<file path="config.mk">
export PLATFORM = asap7
export DESIGN_NAME = bufarb
export DESIGN_NICKNAME = d
export VERILOG_FILES = /design/src/rtl/bufarb_pkg.sv /design/src/rtl/bufarb.sv
export SDC_FILE = /design/constraint.sdc
export NUM_CORES = 1
export LEC_CHECK = 0
export BUFFER_PORTS_ARGS = -buffer_cell BUFx3_ASAP7_75t_R
export CAP_MARGIN = 20
export CORE_ASPECT_RATIO = 0.9
export CORE_MARGIN = 0.5
export CORE_UTILIZATION = 35
export CORNER = TC
export DETAILED_ROUTE_END_ITERATION = 8
export SKIP_LAST_GASP = 1
export SLEW_MARGIN = 30
export SYNTH_ARGS = -nofsm -noshare
export SYNTH_HDL_FRONTEND = slang
export SYNTH_SLANG_ARGS = --single-unit
</file>
<file path="constraint.sdc">
# times in ps, capacitances in fF
create_clock -name wb_clk_i -period 320 [get_ports wb_clk_i]
set_input_delay 16 -clock wb_clk_i [delete_from_list [all_inputs] [get_ports wb_clk_i]]
set_output_delay 16 -clock wb_clk_i [all_outputs]
set_load 10 [all_outputs]
</file>
<file path="src/rtl/bufarb_pkg.sv">
// bufarb_pkg: encodings shared by the buffer ownership arbiter and the
// rxbuf/txbuf instantiation glue.
//   MODE_*    : adr_mode select values driven into a buffer's adr_mode_i
//   state_e   : arbiter state encoding
//   arbitrate : fixed-priority pick ETH > DMA > BUS, with a one-shot DMA skip
//   state_mode: adr_mode value that belongs to an owner state
package bufarb_pkg;

  localparam logic [1:0] MODE_BUS = 2'b00;
  localparam logic [1:0] MODE_DMA = 2'b01;
  localparam logic [1:0] MODE_ETH = 2'b10;

  typedef enum logic [2:0] {
    ST_IDLE  = 3'd0,
    ST_BUS   = 3'd1,
    ST_DMA   = 3'd2,
    ST_ETH   = 3'd3,
    ST_GUARD = 3'd4
  } state_e;

  // After a DMA preemption the DMA request is ignored once so that the
  // waiting CPU bus actually gets the buffer.
  function automatic state_e arbitrate(input logic eth_req, input logic dma_req,
                                       input logic bus_req, input logic skip_dma);
    if (eth_req)                   return ST_ETH;
    else if (dma_req && !skip_dma) return ST_DMA;
    else if (bus_req)              return ST_BUS;
    else                           return ST_IDLE;
  endfunction

  // Idle and guard-exit-to-idle park the buffer in bus mode, which is
  // write-safe because the buffer gates writes with the bus strobe.
  function automatic logic [1:0] state_mode(input state_e st);
    case (st)
      ST_DMA:  return MODE_DMA;
      ST_ETH:  return MODE_ETH;
      default: return MODE_BUS;
    endcase
  endfunction

endpackage

</file>
<file path="src/rtl/bufarb.sv">
// bufarb: ownership arbiter and adr_mode sequencer for one RX/TX packet buffer.
// Grants the shared buffer port to the CPU bus, the DMA engine or the MAC,
// inserts GUARD idle cycles on every ownership change and bounds DMA hold
// time to HOLD_MAX cycles while the bus is waiting.
//   wb_clk_i   : clock
//   wb_rst_i   : synchronous active-high reset
//   bus_req_i  : CPU bus request (level)
//   dma_req_i  : DMA request (level)
//   eth_req_i  : MAC request (level)
//   bus_gnt_o  : bus owns the buffer
//   dma_gnt_o  : DMA owns the buffer
//   eth_gnt_o  : MAC owns the buffer
//   adr_mode_o : buffer select (00 bus, 01 DMA, 10 Ethernet)
//   busy_o     : arbiter not idle (owner active or guard running)
//   preempt_o  : one-cycle pulse when a DMA grant is revoked by hold timeout
module bufarb
  import bufarb_pkg::*;
#(
  parameter int GUARD    = 1,
  parameter int HOLD_MAX = 64,
  parameter int HOLD_W   = 7
) (
  input  logic       wb_clk_i,
  input  logic       wb_rst_i,
  input  logic       bus_req_i,
  input  logic       dma_req_i,
  input  logic       eth_req_i,
  output logic       bus_gnt_o,
  output logic       dma_gnt_o,
  output logic       eth_gnt_o,
  output logic [1:0] adr_mode_o,
  output logic       busy_o,
  output logic       preempt_o
);

  // Guard counter holds the number of guard cycles still to run after the
  // current one; re-arbitration happens when it reads zero.
  localparam logic [1:0]        GUARD_LAST = 2'(GUARD - 1);
  localparam logic [HOLD_W-1:0] HOLD_LAST  = HOLD_W'(HOLD_MAX - 1);

  state_e            state_q, state_d;
  logic [1:0]        guard_q, guard_d;
  logic [HOLD_W-1:0] hold_q, hold_d;
  logic              skip_q, skip_d;
  logic [1:0]        mode_q, mode_d;
  logic              preempt_d;
  logic              bus_gnt_q, dma_gnt_q, eth_gnt_q, busy_q, preempt_q;
  state_e            arb_next;

  assign arb_next = arbitrate(eth_req_i, dma_req_i, bus_req_i, skip_q);

  always_comb begin
    // NOTE: every next-state variable gets a default here so no path through
    // the case below leaves one unassigned, which would infer a latch.
    state_d   = state_q;
    guard_d   = guard_q;
    hold_d    = hold_q;
    skip_d    = skip_q;
    mode_d    = mode_q;
    preempt_d = 1'b0;

    case (state_q)
      ST_BUS: begin
        if (!bus_req_i) begin
          state_d = ST_GUARD;
          guard_d = GUARD_LAST;
        end
      end
      ST_ETH: begin
        if (!eth_req_i) begin
          state_d = ST_GUARD;
          guard_d = GUARD_LAST;
        end
      end
      ST_DMA: begin
        if (!dma_req_i) begin
          state_d = ST_GUARD;
          guard_d = GUARD_LAST;
        end else if (bus_req_i) begin
          if (hold_q == HOLD_LAST) begin
            state_d   = ST_GUARD;
            guard_d   = GUARD_LAST;
            preempt_d = 1'b1;
            skip_d    = 1'b1;
          end else if (hold_q != '1) begin
            hold_d = hold_q + 1'b1;
          end
        end else begin
          hold_d = '0;
        end
      end
      ST_GUARD: begin
        // adr_mode keeps the previous owner's value until the guard ends.
        if (guard_q != 2'd0) begin
          guard_d = guard_q - 2'd1;
        end else begin
          state_d = arb_next;
          mode_d  = state_mode(arb_next);
          hold_d  = '0;
          // The skip is spent once the bus is served or stops waiting.
          if (arb_next == ST_BUS || !bus_req_i) skip_d = 1'b0;
        end
      end
      default: begin  // ST_IDLE
        state_d = arb_next;
        mode_d  = state_mode(arb_next);
        hold_d  = '0;
        if (arb_next == ST_BUS || !bus_req_i) skip_d = 1'b0;
      end
    endcase
  end

  // Outputs are decoded from the next state so they are registered yet
  // change in the same cycle as the state itself.
  always_ff @(posedge wb_clk_i) begin
    // NOTE: sequential state uses non-blocking assignments so every register
    // samples pre-edge values regardless of statement order.
    if (wb_rst_i) begin
      state_q   <= ST_IDLE;
      guard_q   <= 2'd0;
      hold_q    <= '0;
      skip_q    <= 1'b0;
      mode_q    <= MODE_BUS;
      bus_gnt_q <= 1'b0;
      dma_gnt_q <= 1'b0;
      eth_gnt_q <= 1'b0;
      busy_q    <= 1'b0;
      preempt_q <= 1'b0;
    end else begin
      state_q   <= state_d;
      guard_q   <= guard_d;
      hold_q    <= hold_d;
      skip_q    <= skip_d;
      mode_q    <= mode_d;
      bus_gnt_q <= (state_d == ST_BUS);
      dma_gnt_q <= (state_d == ST_DMA);
      eth_gnt_q <= (state_d == ST_ETH);
      busy_q    <= (state_d != ST_IDLE);
      preempt_q <= preempt_d;
    end
  end

  assign bus_gnt_o  = bus_gnt_q;
  assign dma_gnt_o  = dma_gnt_q;
  assign eth_gnt_o  = eth_gnt_q;
  assign adr_mode_o = mode_q;
  assign busy_o     = busy_q;
  assign preempt_o  = preempt_q;

endmodule

</file>
<file path="asap7_excerpts/config.mk">
# Some lines of asap7/config.mk
# A value set with ?= is a default, which the design's own settings replace.
export DONT_USE_CELLS          = *x1p*_ASAP7* *xp*_ASAP7*
export DONT_USE_CELLS          += SDF* ICG*
export MIN_ROUTING_LAYER       ?= M2
export MIN_CLK_ROUTING_LAYER   ?= M4
export MAX_ROUTING_LAYER       ?= M7
</file>
<file path="asap7_excerpts/tech.lef">
# Some lines of asap7/lef/asap7_tech_1x_201209.lef
LAYER M1
  TYPE ROUTING ;
  DIRECTION VERTICAL ;
  PITCH 0.036 ;
  WIDTH 0.018 ;
END M1
LAYER M2
  TYPE ROUTING ;
  DIRECTION HORIZONTAL ;
  WIDTH 0.018 ;
  PITCH 0.045 0.036 ;
END M2
LAYER M3
  TYPE ROUTING ;
  DIRECTION VERTICAL ;
  PITCH 0.036 ;
  WIDTH 0.018 ;
END M3
LAYER M4
  TYPE ROUTING ;
  DIRECTION HORIZONTAL ;
  PITCH 0.048 ;
  WIDTH 0.024 ;
END M4
LAYER M5
  TYPE ROUTING ;
  DIRECTION VERTICAL ;
  PITCH 0.048 ;
  WIDTH 0.024 ;
END M5
LAYER M6
  TYPE ROUTING ;
  DIRECTION HORIZONTAL ;
  PITCH 0.064 ;
  WIDTH 0.032 ;
END M6
LAYER M7
  TYPE ROUTING ;
  DIRECTION VERTICAL ;
  PITCH 0.064 ;
  WIDTH 0.032 ;
  TYPE ROUTING ;
  DIRECTION VERTICAL ;
END M7
# Some lines of asap7/lef/asap7sc7p5t_28_R_1x_220121a.lef
SITE asap7sc7p5t
  CLASS CORE ;
  SIZE 0.054 BY 0.270 ;
END asap7sc7p5t
</file>
<file path="asap7_excerpts/setRC.tcl">
# Some lines of asap7/setRC.tcl
# kohm/um and fF/um, for estimates until the routed wires are extracted.
set_layer_rc -layer M2 -resistance 4.62311E-02 -capacitance 1.84542E-01
set_layer_rc -layer M3 -resistance 3.63251E-02 -capacitance 1.53955E-01
set_layer_rc -layer M4 -resistance 2.03083E-02 -capacitance 1.89434E-01
set_layer_rc -layer M5 -resistance 1.93005E-02 -capacitance 1.71593E-01
set_layer_rc -layer M6 -resistance 1.18619E-02 -capacitance 1.76146E-01
set_layer_rc -layer M7 -resistance 1.25311E-02 -capacitance 1.47030E-01
set_wire_rc -signal -resistance 3.23151E-02 -capacitance 1.73323E-01
set_wire_rc -clock -resistance 5.13971E-02 -capacitance 1.44549E-01
</file>
<file path="asap7_excerpts/cells.lib">
/* Excerpt of the cell library that the flow read, with its values unchanged. It holds, for a
   selection of cell families, the type with the most instances after synthesis (run 1). It also
   covers part of the worst setup path after synthesis (run 1). Some of that path's arcs have their
   delay table, in full. Of an arc's conditions, only those that set its delay on the path are kept.
   Units and nominal conditions, the same in each file, are given once. Other cells, attributes and
   tables are omitted. */
/* asap7/lib/NLDM/asap7sc7p5t_AO_RVT_TT_nldm_211120.lib.gz */
library (asap7sc7p5t_AO_RVT_TT_nldm_211120) {
  delay_model : table_lookup;
  capacitive_load_unit (1,ff);
  leakage_power_unit : "1pW";
  time_unit : "1ps";
  voltage_unit : "1V";
  nom_temperature : 25;
  nom_voltage : 0.7;
  operating_conditions (PVT_0P7V_25C) {
    process : 1;
    temperature : 25;
    voltage : 0.7;
  }
  lu_table_template (delay_template_7x7_x1) {
    variable_1 : input_net_transition;
    variable_2 : total_output_net_capacitance;
  }
  cell (AO21x1_ASAP7_75t_R) {
    area : 0.08748;
    leakage_power () {
      value : 121.333;
    }
    pin (Y) {
      direction : output;
      function : "(A1 * A2) + (B)";
    }
    pin (A1) {
      direction : input;
      capacitance : 0.556025;
    }
    pin (A2) {
      direction : input;
      capacitance : 0.57002;
    }
    pin (B) {
      direction : input;
      capacitance : 0.570737;
    }
  }
  cell (AO222x2_ASAP7_75t_R) {
    area : 0.17496;
    pin (Y) {
      direction : output;
      function : "(A1 * A2) + (B1 * B2) + (C1 * C2)";
      timing () {
        related_pin : "B1";
        timing_sense : positive_unate;
        timing_type : combinational;
        when : "(A1 * !A2 * B2 * C1 * !C2)";
        cell_fall (delay_template_7x7_x1) {
          index_1 ("5, 10, 20, 40, 80, 160, 320");
          index_2 ("1.44, 2.88, 5.76, 11.52, 23.04, 46.08, 92.16");
          values ( \
            "41.4102, 45.8219, 52.7566, 64.1152, 84.1841, 122.22, 197.293", \
            "42.6379, 47.0322, 53.9276, 65.3404, 85.3963, 123.414, 198.503", \
            "44.9632, 49.3384, 56.308, 67.6994, 87.7584, 125.79, 200.862", \
            "49.877, 54.267, 61.2028, 72.6032, 92.6644, 130.695, 205.776", \
            "58.7726, 63.2689, 70.3277, 81.7365, 101.831, 139.81, 214.918", \
            "72.3316, 77.1027, 84.4826, 96.0831, 116.548, 154.818, 229.921", \
            "92.18, 97.6781, 105.449, 117.786, 138.584, 176.941, 252.287" \
          );
        }
      }
    }
    pin (A1) {
      direction : input;
      capacitance : 0.547959;
    }
    pin (A2) {
      direction : input;
      capacitance : 0.514666;
    }
    pin (B1) {
      direction : input;
      capacitance : 0.544398;
    }
    pin (B2) {
      direction : input;
      capacitance : 0.499046;
    }
    pin (C1) {
      direction : input;
      capacitance : 0.589144;
    }
    pin (C2) {
      direction : input;
      capacitance : 0.545787;
    }
  }
}
/* asap7/lib/NLDM/asap7sc7p5t_INVBUF_RVT_TT_nldm_220122.lib.gz */
library (asap7sc7p5t_INVBUF_RVT_TT_nldm_211120) {
  cell (INVx1_ASAP7_75t_R) {
    area : 0.04374;
    leakage_power () {
      value : 51.1588;
    }
    pin (Y) {
      direction : output;
      function : "!A";
    }
    pin (A) {
      direction : input;
      capacitance : 0.619928;
    }
  }
}
/* asap7/lib/NLDM/asap7sc7p5t_SEQ_RVT_TT_nldm_220123.lib */
library (asap7sc7p5t_SEQ_RVT_TT_nldm_220123) {
  cell (DFFHQNx1_ASAP7_75t_R) {
    area : 0.2916;
    leakage_power () {
      value : 229.737;
    }
    pin (QN) {
      direction : output;
      function : "IQN";
    }
    pin (CLK) {
      direction : input;
      capacitance : 0.474736;
    }
    pin (D) {
      direction : input;
      capacitance : 0.558822;
    }
    ff (IQN,IQNN) {
      clocked_on : "CLK";
      next_state : "!D";
    }
  }
}
/* asap7/lib/NLDM/asap7sc7p5t_SIMPLE_RVT_TT_nldm_211120.lib.gz */
library (asap7sc7p5t_SIMPLE_RVT_TT_nldm_211120) {
  lu_table_template (delay_template_7x7_x1) {
    variable_1 : input_net_transition;
    variable_2 : total_output_net_capacitance;
  }
  cell (AND2x2_ASAP7_75t_R) {
    area : 0.08748;
    leakage_power () {
      value : 149.786;
    }
    pin (Y) {
      direction : output;
      function : "(A * B)";
    }
    pin (A) {
      direction : input;
      capacitance : 0.483326;
    }
    pin (B) {
      direction : input;
      capacitance : 0.526322;
    }
  }
  cell (OR3x1_ASAP7_75t_R) {
    area : 0.08748;
    pin (Y) {
      direction : output;
      function : "(A) + (B) + (C)";
      timing () {
        related_pin : "A";
        timing_sense : positive_unate;
        timing_type : combinational;
        cell_fall (delay_template_7x7_x1) {
          index_1 ("5, 10, 20, 40, 80, 160, 320");
          index_2 ("0.72, 1.44, 2.88, 5.76, 11.52, 23.04, 46.08");
          values ( \
            "25.7458, 29.3404, 35.2803, 45.5561, 64.7056, 102.143, 176.808", \
            "26.7856, 30.3813, 36.3023, 46.604, 65.7187, 103.179, 177.828", \
            "29.6559, 33.2429, 39.1567, 49.4658, 68.614, 106.062, 180.722", \
            "35.1281, 38.7962, 44.7739, 55.0552, 74.2353, 111.694, 186.353", \
            "43.2963, 47.0516, 53.1983, 63.8639, 83.2008, 120.714, 195.362", \
            "55.0486, 59.0514, 65.3853, 75.8466, 95.5756, 133.269, 208.129", \
            "72.1277, 76.5694, 83.3569, 94.335, 113.851, 151.605, 226.904" \
          );
        }
      }
    }
    pin (A) {
      direction : input;
      capacitance : 0.591509;
    }
    pin (B) {
      direction : input;
      capacitance : 0.553062;
    }
    pin (C) {
      direction : input;
      capacitance : 0.553348;
    }
  }
}
</file>
Word level (Yosys, flattened, before mapping)
Cells that the tools add are included.
{"block": "word_totals", "elab_cells": 87, "input_bits": 5, "latchBits": 0, "out_inout_bits": 7, "mem_count": 0, "romBits": 0, "register_bits": 20, "ramBits": 0}
{"block": "classes", "n_shift": 0, "mul": 0, "n_lt_le_gt_ge": 0, "reduce_logical": 14, "n_bitwise": 5, "addsub": 2, "n_eq_ne": 23, "div": 0, "mux": 33}
{"operator": "$mux W7", "count": 5}
{"operator": "$pmux W7 S3", "count": 1}
{"operator": "$eq A3 B2 Y1 const B", "count": 6}
{"operator": "$mux W2", "count": 9}
{"operator": "$mux W3", "count": 6}
{"operator": "$ne A2 B2 Y1 const B", "count": 7}
{"operator": "$ne A3 B3 Y1 const B", "count": 4}
{"operator": "$pmux W3 S4", "count": 1}
{"operator": "$reduce_and A5 Y1", "count": 2}
{"operator": "$eq A3 B1 Y1 const B", "count": 3}
{"operator": "$pmux W2 S2", "count": 2}
{"operator": "$pmux W2 S4", "count": 1}
{"operator": "$add A7 B1 Y7 const B", "count": 1}
{"operator": "$eq A7 B6 Y1 const B", "count": 1}
{"operator": "$mux W1", "count": 7}
{"operator": "$ne A7 B7 Y1 const B", "count": 1}
{"operator": "$reduce_and A6 Y1", "count": 1}
{"operator": "$not A1 Y1", "count": 5}
{"operator": "$reduce_bool A4 Y1", "count": 1}
{"operator": "$reduce_or A4 Y1", "count": 1}
{"operator": "$eq A3 B3 Y1 const B", "count": 1}
{"operator": "$pmux W1 S3", "count": 1}
{"operator": "$reduce_bool A3 Y1", "count": 1}
{"operator": "$reduce_or A3 Y1", "count": 1}
{"operator": "other kinds (7)", "count": 8}

Longest topological paths before layout
Gate-level depths: netlist (run 1).
{"block": "logic_depth", "word_depth": 9, "mapped_depth": 6, "ltp_nobuf": 4}

Worst setup path after synthesis (run 1)
Ideal clock, no wire load.
{"block": "synth_path", "path_type": "reg2reg", "startpoint": "reg hold_q[1]", "endpoint": "reg guard_q[0]", "arrival_time_ps": 238.5, "slack_ps": 74.7, "synth_period_minus_slack_ps": 245.3, "path_buffers": 1, "path_stages_with_launch": 6, "setup_ps": 6.8, "path_cell_list": "DFFHQNx1 > OR4x1 > BUFx6f > OR3x1 > AO222x2 > OA211x2"}
{"block": "synth_via", "elab_chain_len": 3}
{"element": "from (decl)", "line_no": "bufarb.sv:43", "source": "logic [HOLD_W-1:0] hold_q, hold_d;"}
{"element": "from (signal assigned)", "line_no": "bufarb.sv:132", "source": "hold_q <= hold_d;"}
{"element": "$eq A7 B6 Y1", "line_no": "bufarb.sv:80", "source": "if (hold_q == HOLD_LAST) begin"}
{"element": "$ne A3 B3 Y1 (no source line)"}
{"element": "$reduce_and A6 Y1 (no source line)"}
{"element": "to (signal assigned)", "line_no": "bufarb.sv:131", "source": "guard_q <= guard_d;"}
{"element": "to (decl)", "line_no": "bufarb.sv:42", "source": "logic [1:0] guard_q, guard_d;"}
Every way passes these cells.
A chain may end at the register's enable or synchronous reset.

Final worst setup path (run 1)
{"block": "layout_path", "startpoint": "reg state_q[1]", "endpoint": "reg hold_q[1]"}
{"block": "layout_via", "elab_chain_len": 4}
{"element": "from (decl)", "line_no": "bufarb.sv:41", "source": "state_e state_q, state_d;"}
{"element": "from (signal assigned)", "line_no": "bufarb.sv:130", "source": "state_q <= state_d;"}
{"element": "$eq A3 B2 Y1 / $eq A3 B1 Y1 (equally long branches)", "line_no": "bufarb.sv:62", "source": "case (state_q)"}
{"element": "$reduce_or A2 Y1 (no source line)"}
{"element": "$not A1 Y1 (no source line)"}
{"element": "$reduce_and A5 Y1 (no source line)"}
Parallel ways exist; a longest one is shown, timed or not.

Cells and area after synthesis (run 1), for the excerpt's cell types
{"cell": "DFFHQNx1", "count": 20, "total_area_um2": 5.832}
{"cell": "INVx1", "count": 16, "total_area_um2": 0.700}
{"cell": "AND2x2", "count": 9, "total_area_um2": 0.787}
{"cell": "AO21x1", "count": 8, "total_area_um2": 0.700}
{"cell": "OR3x1", "count": 7, "total_area_um2": 0.612}
{"cell": "AO222x2", "count": 1, "total_area_um2": 0.175}
{"cell": "types not in the excerpt (24)", "count": 74, "total_area_um2": 8.209}
{"cell": "all cells", "count": 135, "total_area_um2": 17.015}

Worst setup path after synthesis (run 1), arc by arc
Ideal clock, no wire load.
{"block": "synth_launch", "path_type": "reg2reg", "launch_clk_at_ps": 0.0}
{"cell": "DFFHQNx1", "arc": "CLK to QN", "edges": "rise to fall", "in_slew_ps": 0.0, "load_fF": 3.70, "cell_delay_ps": 60.7, "t_out_ps": 60.7}
{"cell": "OR4x1", "arc": "B to Y", "edges": "fall to fall", "in_slew_ps": 40.1, "load_fF": 1.20, "cell_delay_ps": 44.9, "t_out_ps": 105.7}
{"cell": "BUFx6f", "arc": "A to Y", "edges": "fall to fall", "in_slew_ps": 17.8, "load_fF": 6.56, "cell_delay_ps": 23.2, "t_out_ps": 128.9}
{"cell": "OR3x1", "arc": "A to Y", "edges": "fall to fall", "in_slew_ps": 12.3, "load_fF": 1.42, "cell_delay_ps": 30.9, "t_out_ps": 159.8}
{"cell": "AO222x2", "arc": "B1 to Y", "edges": "fall to fall", "in_slew_ps": 16.7, "load_fF": 2.02, "cell_delay_ps": 46.0, "t_out_ps": 205.8}
{"cell": "OA211x2", "arc": "A2 to Y", "edges": "fall to fall", "in_slew_ps": 17.9, "load_fF": 0.56, "cell_delay_ps": 32.7, "t_out_ps": 238.5}
{"block": "synth_path_end", "arrival_time_ps": 238.5, "required_time_ps": 313.2, "slack_ps": 74.7}

==> flow_metrics.tcl, run 1 <==
set metrics [dict create \
    outcome "complete, no violations" \
    worst-path-max-fanout 10 \
    dpl.hpwl_um 213 \
    num_vias 1225 \
    cp.required_ps 356 \
    wl_m2_um 120 \
    crit_chain "INVx1 -> AND4x1 -> AND5x1 -> AO22x1" \
    cp-end-kind "flop" \
    core-area_um2 47.2 \
    start_util_pct 36.0 \
    syn-num-nets 140 \
    synth_top_area_share_pct 34.3 \
    pin_count 12 \
    p_total_mw 0.206 \
    m3WireLength_um 141 \
    clock_sinks 20 \
    fin_nets 152 \
    slew_headroom_pct 67.6 \
    postSynthAreaPerCell_um2 0.126 \
    timing.rr.end "hold_q[1]$_SDFFE_PP0P_" \
    gr-total-overflow 0 \
    seq_area_frac_synth_pct 34.3 \
    async_reset_ff_share_pct 0 \
    grt_pass1_vias 1158 \
    clk_latency_ps 47 \
    r2r_slack_ps 51 \
    fin_tns_setup_ps 0 \
    dr.max_layer_used "M5" \
    synth_commonest_cells "DFFHQNx1 (20), INVx1 (16), AND2x2 (9)" \
    path_depth 4 \
    synth.yosys.warnings 1 \
    routed_via_density 6.31 \
    dr.pass1.iters 2 \
    synth_flop_cell "DFFHQNx1" \
    crit_end "hold_q[1]$_SDFFE_PP0P_" \
    die_y_um 7.61 \
    grtUsageTotal_pct 6.15 \
    critPathBufInv 1 \
    cts_tree "built" \
    crit_slowest_cell "DFFHQNx1" \
    min_period_ps 269 \
    synth.most_common_cell "DFFHQNx1" \
    synthSimpleGateAreaFrac_pct 28.4 \
    die_x_um 8.35 \
    cp-startpoint "state_q[1]$_SDFF_PP0_" \
    numPortBuffers 11 \
    finalMaxSlewViolations 0 \
    rr_startpoint "state_q[1]$_SDFF_PP0_" \
    worstPathArrival_ps 305 \
    period_share_pct 84.2 \
    die_area_um2 63.6 \
    grt_max_degree 18 \
    yosysTopAreaCell "DFFHQNx1" \
    synth.distinct_cells 30 \
    clkTransAtPathRegs_ps 35 \
    wl_um 289 \
    root_buffer "BUFx2" \
    worstHoldPathType "in2reg" \
    grt_pass1_wl_um 499 \
    synth_comb_area_leader "simple AND/OR/NAND/NOR gates" \
    ctsResizeCount 0 \
    syn-instance-count 135 \
    synth_area_leaders "DFFHQNx1 (34%), AND2x2 (4.6%), AO21x1 (4.1%)" \
    drt_iter0_markers 24 \
    power_density_nw_per_um2 10700 \
    postRouteAntennaNets 0 \
    numCtsBuffers 3 \
    area_delta_synth_final_pct 13.6 \
    yosys_register_bits 20 \
    maxCapViolCount 0 \
    multi_input_area_um2 9.64 \
    drc 0 \
    clock.fmax_mhz 3710 \
    globalplace.congestion 0.514 \
    worst_pin_slew_ps 104 \
    critPathMaxStageDelay_ps 89 \
    synth-compound-area-share_pct 27.4 \
    fill_cells 224 \
    clock_path_buffers 2 \
    rr_worst_depth 4 \
    synth_xor_area_share_pct 0 \
    wl_m4_um 20 \
    crit_family "simple AND/OR/NAND/NOR gates" \
    power.leakage_nw 15.9 \
    skew_ps 3.94 \
    h-tree-depth 1 \
    vdd_drop_max_mv 1.87 \
    routedWlPerCell_um 1.49 \
    setup_viol 0 \
    start_kind "flop" \
    hold_violations 0 \
    rsz0062_at_grt "no" \
    crit_type "reg2reg" \
    rows 24 \
    netlist_area_um2 17.0 \
    synth_fa_ha_area_share_pct 0.771 \
    diodes 0 \
    drive_gt1_share_pct 31.5 \
    ff_latch_area_um2 5.83 \
]
==> final cells by class <==
type	count	area share (%)
clock buffers	4	1.73
multi-input cells	89	49.8
inverters	16	3.62
well taps	48	7.24
repair buffers	17	7.39
flip-flops and latches	20	30.2
==> cells in the final DEF (no fill, tap or decap), types with 3 or more instances in the layout <==
| master | Yosys | routed |
|---|---|---|
| AND2x2 | 9 | 9 |
| AND3x1 | 7 | 7 |
| AND4x1 | 6 | 6 |
| AO21x1 | 8 | 8 |
| AOI21x1 | 3 | 3 |
| BUFx2 | 6 | 7 |
| BUFx3 | 3 | 13 |
| DFFHQNx1 | 20 | 20 |
| INVx1 | 16 | 16 |
| NAND2x1 | 7 | 7 |
| NOR2x1 | 6 | 6 |
| OA211x2 | 6 | 6 |
| OAI21x1 | 6 | 6 |
| OR3x1 | 7 | 7 |
| OR4x1 | 4 | 4 |
==> flip-flops by register name, indices dropped and copies added, names as in the netlist, 2 cells and up <==
register / flops
guard_q: 2
adr_mode_o: 2
hold_q: 7
state_q: 3
==> kinds of logic after synthesis <==
kind of cell               count (synthesis)
adders and majority gates                  1
and+or+nand+nor                           51
DFF                                       20
AOI/OAI and AO/OA                         37
buffers and inverters                     26
==> tightest hold or removal path, cell delays in order <==
cell and delay [ps]:
BUFx3 17, AND4x1 23, AND3x1 19
==> where the power goes <==
part | internal [mW] | total (mW) | switching [mW]
Combinational | 0.0310 | 0.0783 | 0.0473
Clock | 0.0154 | 0.0389 | 0.0235
Sequential | 0.0827 | 0.0889 | 0.00617
==> worst min-delay path by stage <==
| stage | from | to | slack (ps) | cells past startpoint |
|---|---|---|---|---|
| finish | dma_req_i | preempt_o$_SDFF_PP0_ | 10 | 3 |
| global route | dma_req_i | preempt_o$_SDFF_PP0_ | 7 | 3 |
| CTS | dma_req_i | preempt_o$_SDFF_PP0_ | 7 | 3 |
| detailed placement | wb_rst_i | adr_mode_o[0]$_SDFFE_PP0P_ | 39 | 2 |
| global placement | wb_rst_i | adr_mode_o[0]$_SDFFE_PP0P_ | 39 | 2 |
| floorplan | wb_rst_i | adr_mode_o[0]$_SDFFE_PP0P_ | 39 | 2 |
==> layer usage <==
metal  track usage [%]  vias up
M7                   0        -
M6                   0        0
M5                1.72        0
M4                1.39       12
M3                11.8       56
M2                14.9      654
M1                   -      503
==> stage by stage <==
stage / instances / setup slack [ps] / cell area [µm²] / utilization [%] / hold WS (ps)
2_1_floorplan: 135 / 74.7 / 17.0 / - / 38.7
3_3_place_gp: 186 / 59.0 / 18.7 / 39.6 / 39.2
3_5_place_dp: 186 / 52.1 / 18.7 / 39.6 / 38.9
4_1_cts: 194 / 51.4 / 19.3 / 40.9 / 6.72
5_1_grt: 194 / 43.2 / 19.3 / 40.9 / 6.86
6_report: 194 / 50.7 / 19.3 / 40.9 / 9.78
==> what timing repair did <==
action,4_1_cts,5_1_grt
setup buffers,0,0
hold buffers,4,0
endpoints found under the hold margin,6,0
Power figures use the tool's default switching activity.
==> run 2: changes to the inputs <==
--- a/config.mk
+++ b/config.mk
@@ -5,6 +5,7 @@
 export SDC_FILE = /design/constraint.sdc
 export NUM_CORES = 1
 export LEC_CHECK = 0
+export ABC_AREA = 1
 export BUFFER_PORTS_ARGS = -buffer_cell BUFx3_ASAP7_75t_R
 export CAP_MARGIN = 20
 export CORE_ASPECT_RATIO = 0.9
==> constraint.sdc (replaced) <==
# times in ps, capacitances in fF
create_clock -name wb_clk_i -period 220 [get_ports wb_clk_i]
set_input_delay 11 -clock wb_clk_i [delete_from_list [all_inputs] [get_ports wb_clk_i]]
set_output_delay 11 -clock wb_clk_i [all_outputs]
set_load 10 [all_outputs]
==> run 2 against run 1 <==
Net effect: clock power grew 46%; cell area rose by 25%; cell count up 27%; critical path type unchanged; wire length grew 5.5%; the flow now finishes with violations (negative setup slack); largest cell class unchanged; sequential cell count unchanged; count of clock-buffer cells in the layout did not move.
==> flow_metrics.tcl, run 2 <==
set metrics [dict create \
    die_area_um2 69.2 \
    maxCapViolCount 0 \
    yosysTopAreaCell "DFFHQNx1" \
    fill_cells 268 \
    hold_violations 0 \
    synth_commonest_cells "INVx1 (24), AOI21x1 (20), DFFHQNx1 (20)" \
    area_delta_synth_final_pct 29.4 \
    synth.yosys.warnings 1 \
    postSynthAreaPerCell_um2 0.122 \
    num_vias 1320 \
    final_cell_mix "BUFx3 (32), INVx1 (23), AOI21x1 (20), DFFHQNx1 (20)" \
    root_buffer "BUFx2" \
    rows 25 \
    finalMaxSlewViolations 0 \
    synth_area_leaders "DFFHQNx1 (31%), AOI21x1 (12%), OAI21x1 (9.3%)" \
    power_density_nw_per_um2 14700 \
    syn-instance-count 154 \
    h-tree-depth 1 \
    dp.cells 236 \
    worstHoldPathType "in2reg" \
    drt_iter0_markers 14 \
    rsz0062_at_grt "yes" \
    die_y_um 7.94 \
    clock_path_buffers 2 \
    syn-num-nets 159 \
    rr_startpoint "state_q[0]$_SDFF_PP0_" \
    dr.pass1.iters 2 \
    seq_area_frac_synth_pct 31.1 \
    timing.rr.end "bus_gnt_o$_SDFF_PP0_" \
    worstHoldEndpoint "adr_mode_o[1]$_SDFFE_PP0P_" \
    p_sw_mw 0.147 \
    grt_max_degree 12 \
    crit_type "reg2reg" \
    start_kind "flop" \
    core-area_um2 51.8 \
    clkTransAtPathRegs_ps 38 \
    largestRegisters "hold_q (7), state_q (3)" \
    seqPwrFrac_pct 36.2 \
    clk_latency_ps 48 \
    routed_via_density 5.37 \
    globalplace.congestion 0.522 \
    rr_worst_depth 7 \
    setup_viol 11 \
    synth.most_common_cell "INVx1" \
    worst_pin_slew_ps 76.0 \
    grtUsageTotal_pct 6.24 \
    yosys_register_bits 20 \
    worstPathArrival_ps 270 \
    hold_start "eth_req_i" \
    gr-total-overflow 0 \
    grt_pass1_wl_um 538 \
    drive_gt1_share_pct 35.2 \
    diodes 0 \
    cp.required_ps 261 \
    ff_latch_area_um2 5.83 \
    top_register "hold_q" \
    worst_slack_ps -8.26 \
    cp-end-kind "flop" \
    start_util_pct 36.2 \
    worst-path-max-fanout 4 \
    wl_um 305 \
    slew_headroom_pct 76.2 \
    period_share_pct 104 \
    synth_top_area_share_pct 31.1 \
    power_frac_clock_pct 16.0 \
    dpl.hpwl_um 251 \
    async_reset_ff_share_pct 0 \
    numPortBuffers 11 \
    routedWlPerCell_um 1.24 \
    violations "negative setup slack" \
    postRouteAntennaNets 0 \
    synth.distinct_cells 24 \
    r2r_slack_ps -8 \
    hold_path_depth 4 \
    multi_input_area_um2 11.5 \
    numCtsBuffers 3 \
    vdd_drop_max_mv 3.30 \
    pin_count 12 \
    grt_pass1_vias 1318 \
    hold_ws_ps 2.43 \
    clock_sinks 20 \
    final_common_cell "BUFx3" \
    intPower_mw 0.210 \
    drc 0 \
    power.leakage_nw 21.7 \
    clock.fmax_mhz 4380 \
    synth_flop_cell "DFFHQNx1" \
    fin_cells 246 \
    cts_tree "built" \
    outcome "finished with violations" \
    fin_nets 202 \
    combinationalPowerShare_pct 47.9 \
    sw_frac_of_total_pct 41.2 \
    die_x_um 8.72 \
    largest_register_ffs 7 \
    netlist_area_um2 18.8 \
    min_period_ps 228 \
    skew_ps 4.98 \
]
## run 2: cell count changes after synthesis, sizes merged, moves of 6 or more
cell / previous run / this run
AOI21: 3 / 20
NOR2: 6 / 21
INV: 16 / 29
AO21: 8 / 2
AND4: 6 / 0
NAND2: 7 / 22
BUF: 10 / 2
OAI21: 6 / 15
## run 2: power groups by stage
| stage | logic [mW] | clock network, mW | registers (mW) |
|---|---|---|---|
| 2_1_floorplan | 0.116 | 0 | 0.135 |
| 3_3_place_gp | 0.157 | 0 | 0.134 |
| 3_5_place_dp | 0.158 | 0 | 0.134 |
| 4_1_cts | 0.170 | 0.0583 | 0.129 |
| 5_1_grt | 0.178 | 0.0608 | 0.129 |
| 6_report | 0.171 | 0.0569 | 0.129 |
## run 2: layer usage
layer	vias up	GRT usage (%)	wire length, µm
M7	-	0	0
M6	0	0	0
M1	566	-	-
M4	9	1.65	22
M3	53	12.5	147
M2	692	14.3	129
M5	0	1.64	6
## run 2: worst max-delay path by stage
stage	start	to	slack [ps]	cells after the start
finish	state_q[0]$_SDFF_PP0_	bus_gnt_o$_SDFF_PP0_	-8	7
global route	state_q[0]$_SDFF_PP0_	bus_gnt_o$_SDFF_PP0_	-17	7
CTS	state_q[0]$_SDFF_PP0_	bus_gnt_o$_SDFF_PP0_	-8	7
detailed placement	state_q[0]$_SDFF_PP0_	guard_q[1]$_SDFFE_PP0P_	-8	8
global placement	state_q[0]$_SDFF_PP0_	guard_q[1]$_SDFFE_PP0P_	-6	8
floorplan	state_q[0]$_SDFF_PP0_	hold_q[0]$_SDFFE_PP0P_	-24	7
## run 2: layout make-up
| type | instances | area share (%) |
|---|---|---|
| Sequential cell | 20 | 24.0 |
| Tap cell | 50 | 6.01 |
| Multi-Input combinational cell | 103 | 47.6 |
| Clock buffer | 4 | 1.38 |
| Timing Repair Buffer | 40 | 15.1 |
| Inverter | 29 | 5.83 |
## run 2: repair_timing
item                                    CTS  global route
endpoints found under the setup margin   13            17
setup buffers                             2             0
endpoints found under the hold margin    11             0
cloned                                    0             0
resized for setup                         6             1
pin swaps                                10             2
hold buffers                              4             0
## run 2: metrics by stage
| step | total power [mW] | TNS (ps) | util [%] | cell area, µm² | setup WS (ps) |
|---|---|---|---|---|---|
| 2_1_floorplan | 0.251 | -213 | - | 18.7 | -23.8 |
| 3_3_place_gp | 0.291 | -29.8 | 44.6 | 23.1 | -6.08 |
| 3_5_place_dp | 0.292 | -49.4 | 44.6 | 23.1 | -7.76 |
| 4_1_cts | 0.357 | -44.8 | 46.8 | 24.2 | -7.96 |
| 5_1_grt | 0.368 | -157 | 46.9 | 24.3 | -17.1 |
| 6_report | 0.357 | -54.5 | 46.9 | 24.3 | -8.26 |
## run 2: cells by family (layout without fill, tap and decap cells)
logic type	count (synthesis)	in the layout	synth area share [%]
AO/OA/AOI/OAI	40	40	24.4
XOR/XNOR	3	3	2.57
buffers and inverters	31	73	8.63
flip-flops	20	20	31.1
AND/OR/NAND/NOR	60	60	33.3
## run 2: worst max-delay path: stages (launching register included)
cell	delay [ps]
DFFHQNx1	72
INVx2	24
OAI21x1	23
OAI21x1	25
OAI21x1	33
NAND2x2	17
INVx4	10
AND2x4	17
==> run 3: changes to the inputs <==
--- a/config.mk
+++ b/config.mk
@@ -8,11 +8,15 @@
 export ABC_AREA = 1
 export BUFFER_PORTS_ARGS = -buffer_cell BUFx3_ASAP7_75t_R
 export CAP_MARGIN = 20
+export CELL_PAD_IN_SITES_DETAIL_PLACEMENT = 0
+export CELL_PAD_IN_SITES_GLOBAL_PLACEMENT = 1
 export CORE_ASPECT_RATIO = 0.9
 export CORE_MARGIN = 0.5
 export CORE_UTILIZATION = 35
 export CORNER = TC
 export DETAILED_ROUTE_END_ITERATION = 8
+export HOLD_SLACK_MARGIN = 15.0
+export PLACE_DENSITY_LB_ADDON = 0.1
 export SKIP_LAST_GASP = 1
 export SLEW_MARGIN = 30
 export SYNTH_ARGS = -nofsm -noshare
==> run 3 against run 2 <==
Net effect: the run still ends with negative setup slack unresolved; non-clock buffer count is 7 higher; count of clock-buffer cells in the layout down 1; fmax is 0.81% higher; clock power is 18% lower; cell area increased by 2.2%; clock skew down 1.1 ps; sequential share of layout area fell by 0.51 points; die area unchanged; critical path depth did not move; critical path type unchanged; critical endpoint is now busy_o$_SDFF_PP0_.
==> flow_metrics.tcl, run 3 (synthesized netlist as in run 2, its figures left out) <==
set metrics [dict create \
    clk_latency_ps 46 \
    min_period_ps 226 \
    worstHoldPathType "in2reg" \
    dr.pass1.iters 2 \
    start_kind "flop" \
    finalMaxSlewViolations 0 \
    grtUsageTotal_pct 6.90 \
    grt_max_degree 11 \
    die_area_um2 69.2 \
    setup_viol 12 \
    r2r_slack_ps -6 \
    fin_tns_setup_ps -42.9 \
    pin_count 12 \
    root_buffer "BUFx2" \
    dp.cells 239 \
    top_register "hold_q" \
    design_area_um2 24.8 \
    vdd_drop_max_mv 3.27 \
    p_total_mw 0.351 \
    grt_pass1_wl_um 591 \
    drc 0 \
    cts_tree "built" \
    start_util_pct 36.2 \
    slew_headroom_pct 75.8 \
    crit_slowest_cell "DFFHQNx1" \
    die_y_um 7.94 \
    preCtsSetupSlack_ps -10.4 \
    power.leakage_nw 22.5 \
    numCtsBuffers 3 \
    clock_sinks 20 \
    die_x_um 8.72 \
    utilization_pct 47.9 \
    clock_path_buffers 2 \
    wl_m2_um 150 \
    fin_cells 252 \
    hold_violations 0 \
    hold_ws_ps 16.9 \
    numPortBuffers 11 \
    worst_slack_ps -6.42 \
    worstPathArrival_ps 259 \
    worst-path-max-fanout 4 \
    m3WireLength_um 155 \
    clkTransAtPathRegs_ps 34 \
    routedWlPerCell_um 1.32 \
    num_vias 1360 \
    rows 25 \
    rr_startpoint "state_q[0]$_SDFF_PP0_" \
    period_share_pct 103 \
    violations "negative setup slack" \
    power_density_nw_per_um2 14100 \
    crit_type "reg2reg" \
    cp-startpoint "state_q[0]$_SDFF_PP0_" \
    drive_gt1_share_pct 36.6 \
    dpl.hpwl_um 265 \
    cp-end-kind "flop" \
    skew_ps 3.83 \
    maxCapViolCount 0 \
    core-area_um2 51.8 \
    largestRegisters "hold_q (7), state_q (3)" \
    crit_top_cell "AOI21x1" \
    largest_register_ffs 7 \
    clock.fmax_mhz 4420 \
    final_common_cell "BUFx3" \
    critPathMaxStageDelay_ps 63 \
    fin_nets 209 \
    postPlaceCellArea_um2 23.3 \
    final_cell_mix "BUFx3 (36), INVx1 (24), AOI21x1 (20), DFFHQNx1 (20), NOR2x1 (19)" \
    h-tree-depth 1 \
    crit_chain "BUFx3 -> AND2x2 -> NAND3x2 -> BUFx3 -> AOI21x1 -> AOI21x1 -> AOI21x1" \
    wl_um 332 \
    area_delta_synth_final_pct 32.2 \
    postRouteAntennaNets 0 \
    outcome "finished with violations" \
    worst_pin_slew_ps 77.6 \
    rsz0062_at_grt "yes" \
    crit_end "busy_o$_SDFF_PP0_" \
    cp.required_ps 252 \
    grt_pass1_vias 1327 \
    wl_m4_um 22 \
    globalplace.congestion 0.509 \
    routed_via_density 5.40 \
    timing.rr.end "busy_o$_SDFF_PP0_" \
    drt_iter0_markers 18 \
    diodes 0 \
    gr-total-overflow 0 \
    rr_worst_depth 7 \
]
[run 3: critical path: cells and delay by family, from the launching register on]
family / cells / cell delay (ps)
AND/OR/NAND/NOR: 2 / 40
flip-flops: 1 / 63
AO/OA/AOI/OAI: 3 / 60
buffers and inverters: 2 / 49
[run 3: how the worst min path moves through the flow]
stage,cells after the start,from,endpoint
detailed placement,2,wb_rst_i,hold_q[0]$_SDFFE_PP0P_
global route,5,wb_rst_i,hold_q[5]$_SDFFE_PP0P_
floorplan,2,eth_req_i,adr_mode_o[1]$_SDFFE_PP0P_
CTS,5,wb_rst_i,hold_q[5]$_SDFFE_PP0P_
global placement,2,wb_rst_i,hold_q[3]$_SDFFE_PP0P_
finish,5,wb_rst_i,hold_q[5]$_SDFFE_PP0P_
[run 3: routing by layer]
layer | share of wire, % | track usage (%)
M2 | 45 | 16.3
M3 | 47 | 13.7
M4 | 6.6 | 2.06
M5 | 1.2 | 1.18
M6 | 0 | 0
M7 | 0 | 0
[run 3: area by class of cell]
cell class,instances,area (µm²)
clock buffer,3,0.219
fill,298,27.0
inverter,29,1.41
multi-input combinational,103,11.6
sequential,20,5.83
tap,50,1.46
timing repair buffer,47,4.24
[run 3: timing repair]
action	4_1_cts	5_1_grt
setup buffers	2	1
pin swaps	4	10
resized for setup	6	2
hold buffers	7	0
hold endpoints to repair	14	0
setup endpoints to repair	14	17
[run 3: power breakdown]
group / leakage (nW) / switching, mW / internal [mW] / total [mW]
registers: 4.44 / 0.00613 / 0.123 / 0.129
clock network: 0.205 / 0.0325 / 0.0143 / 0.0468
logic: 17.9 / 0.108 / 0.0670 / 0.175
total: 22.5 / 0.146 / 0.204 / 0.351
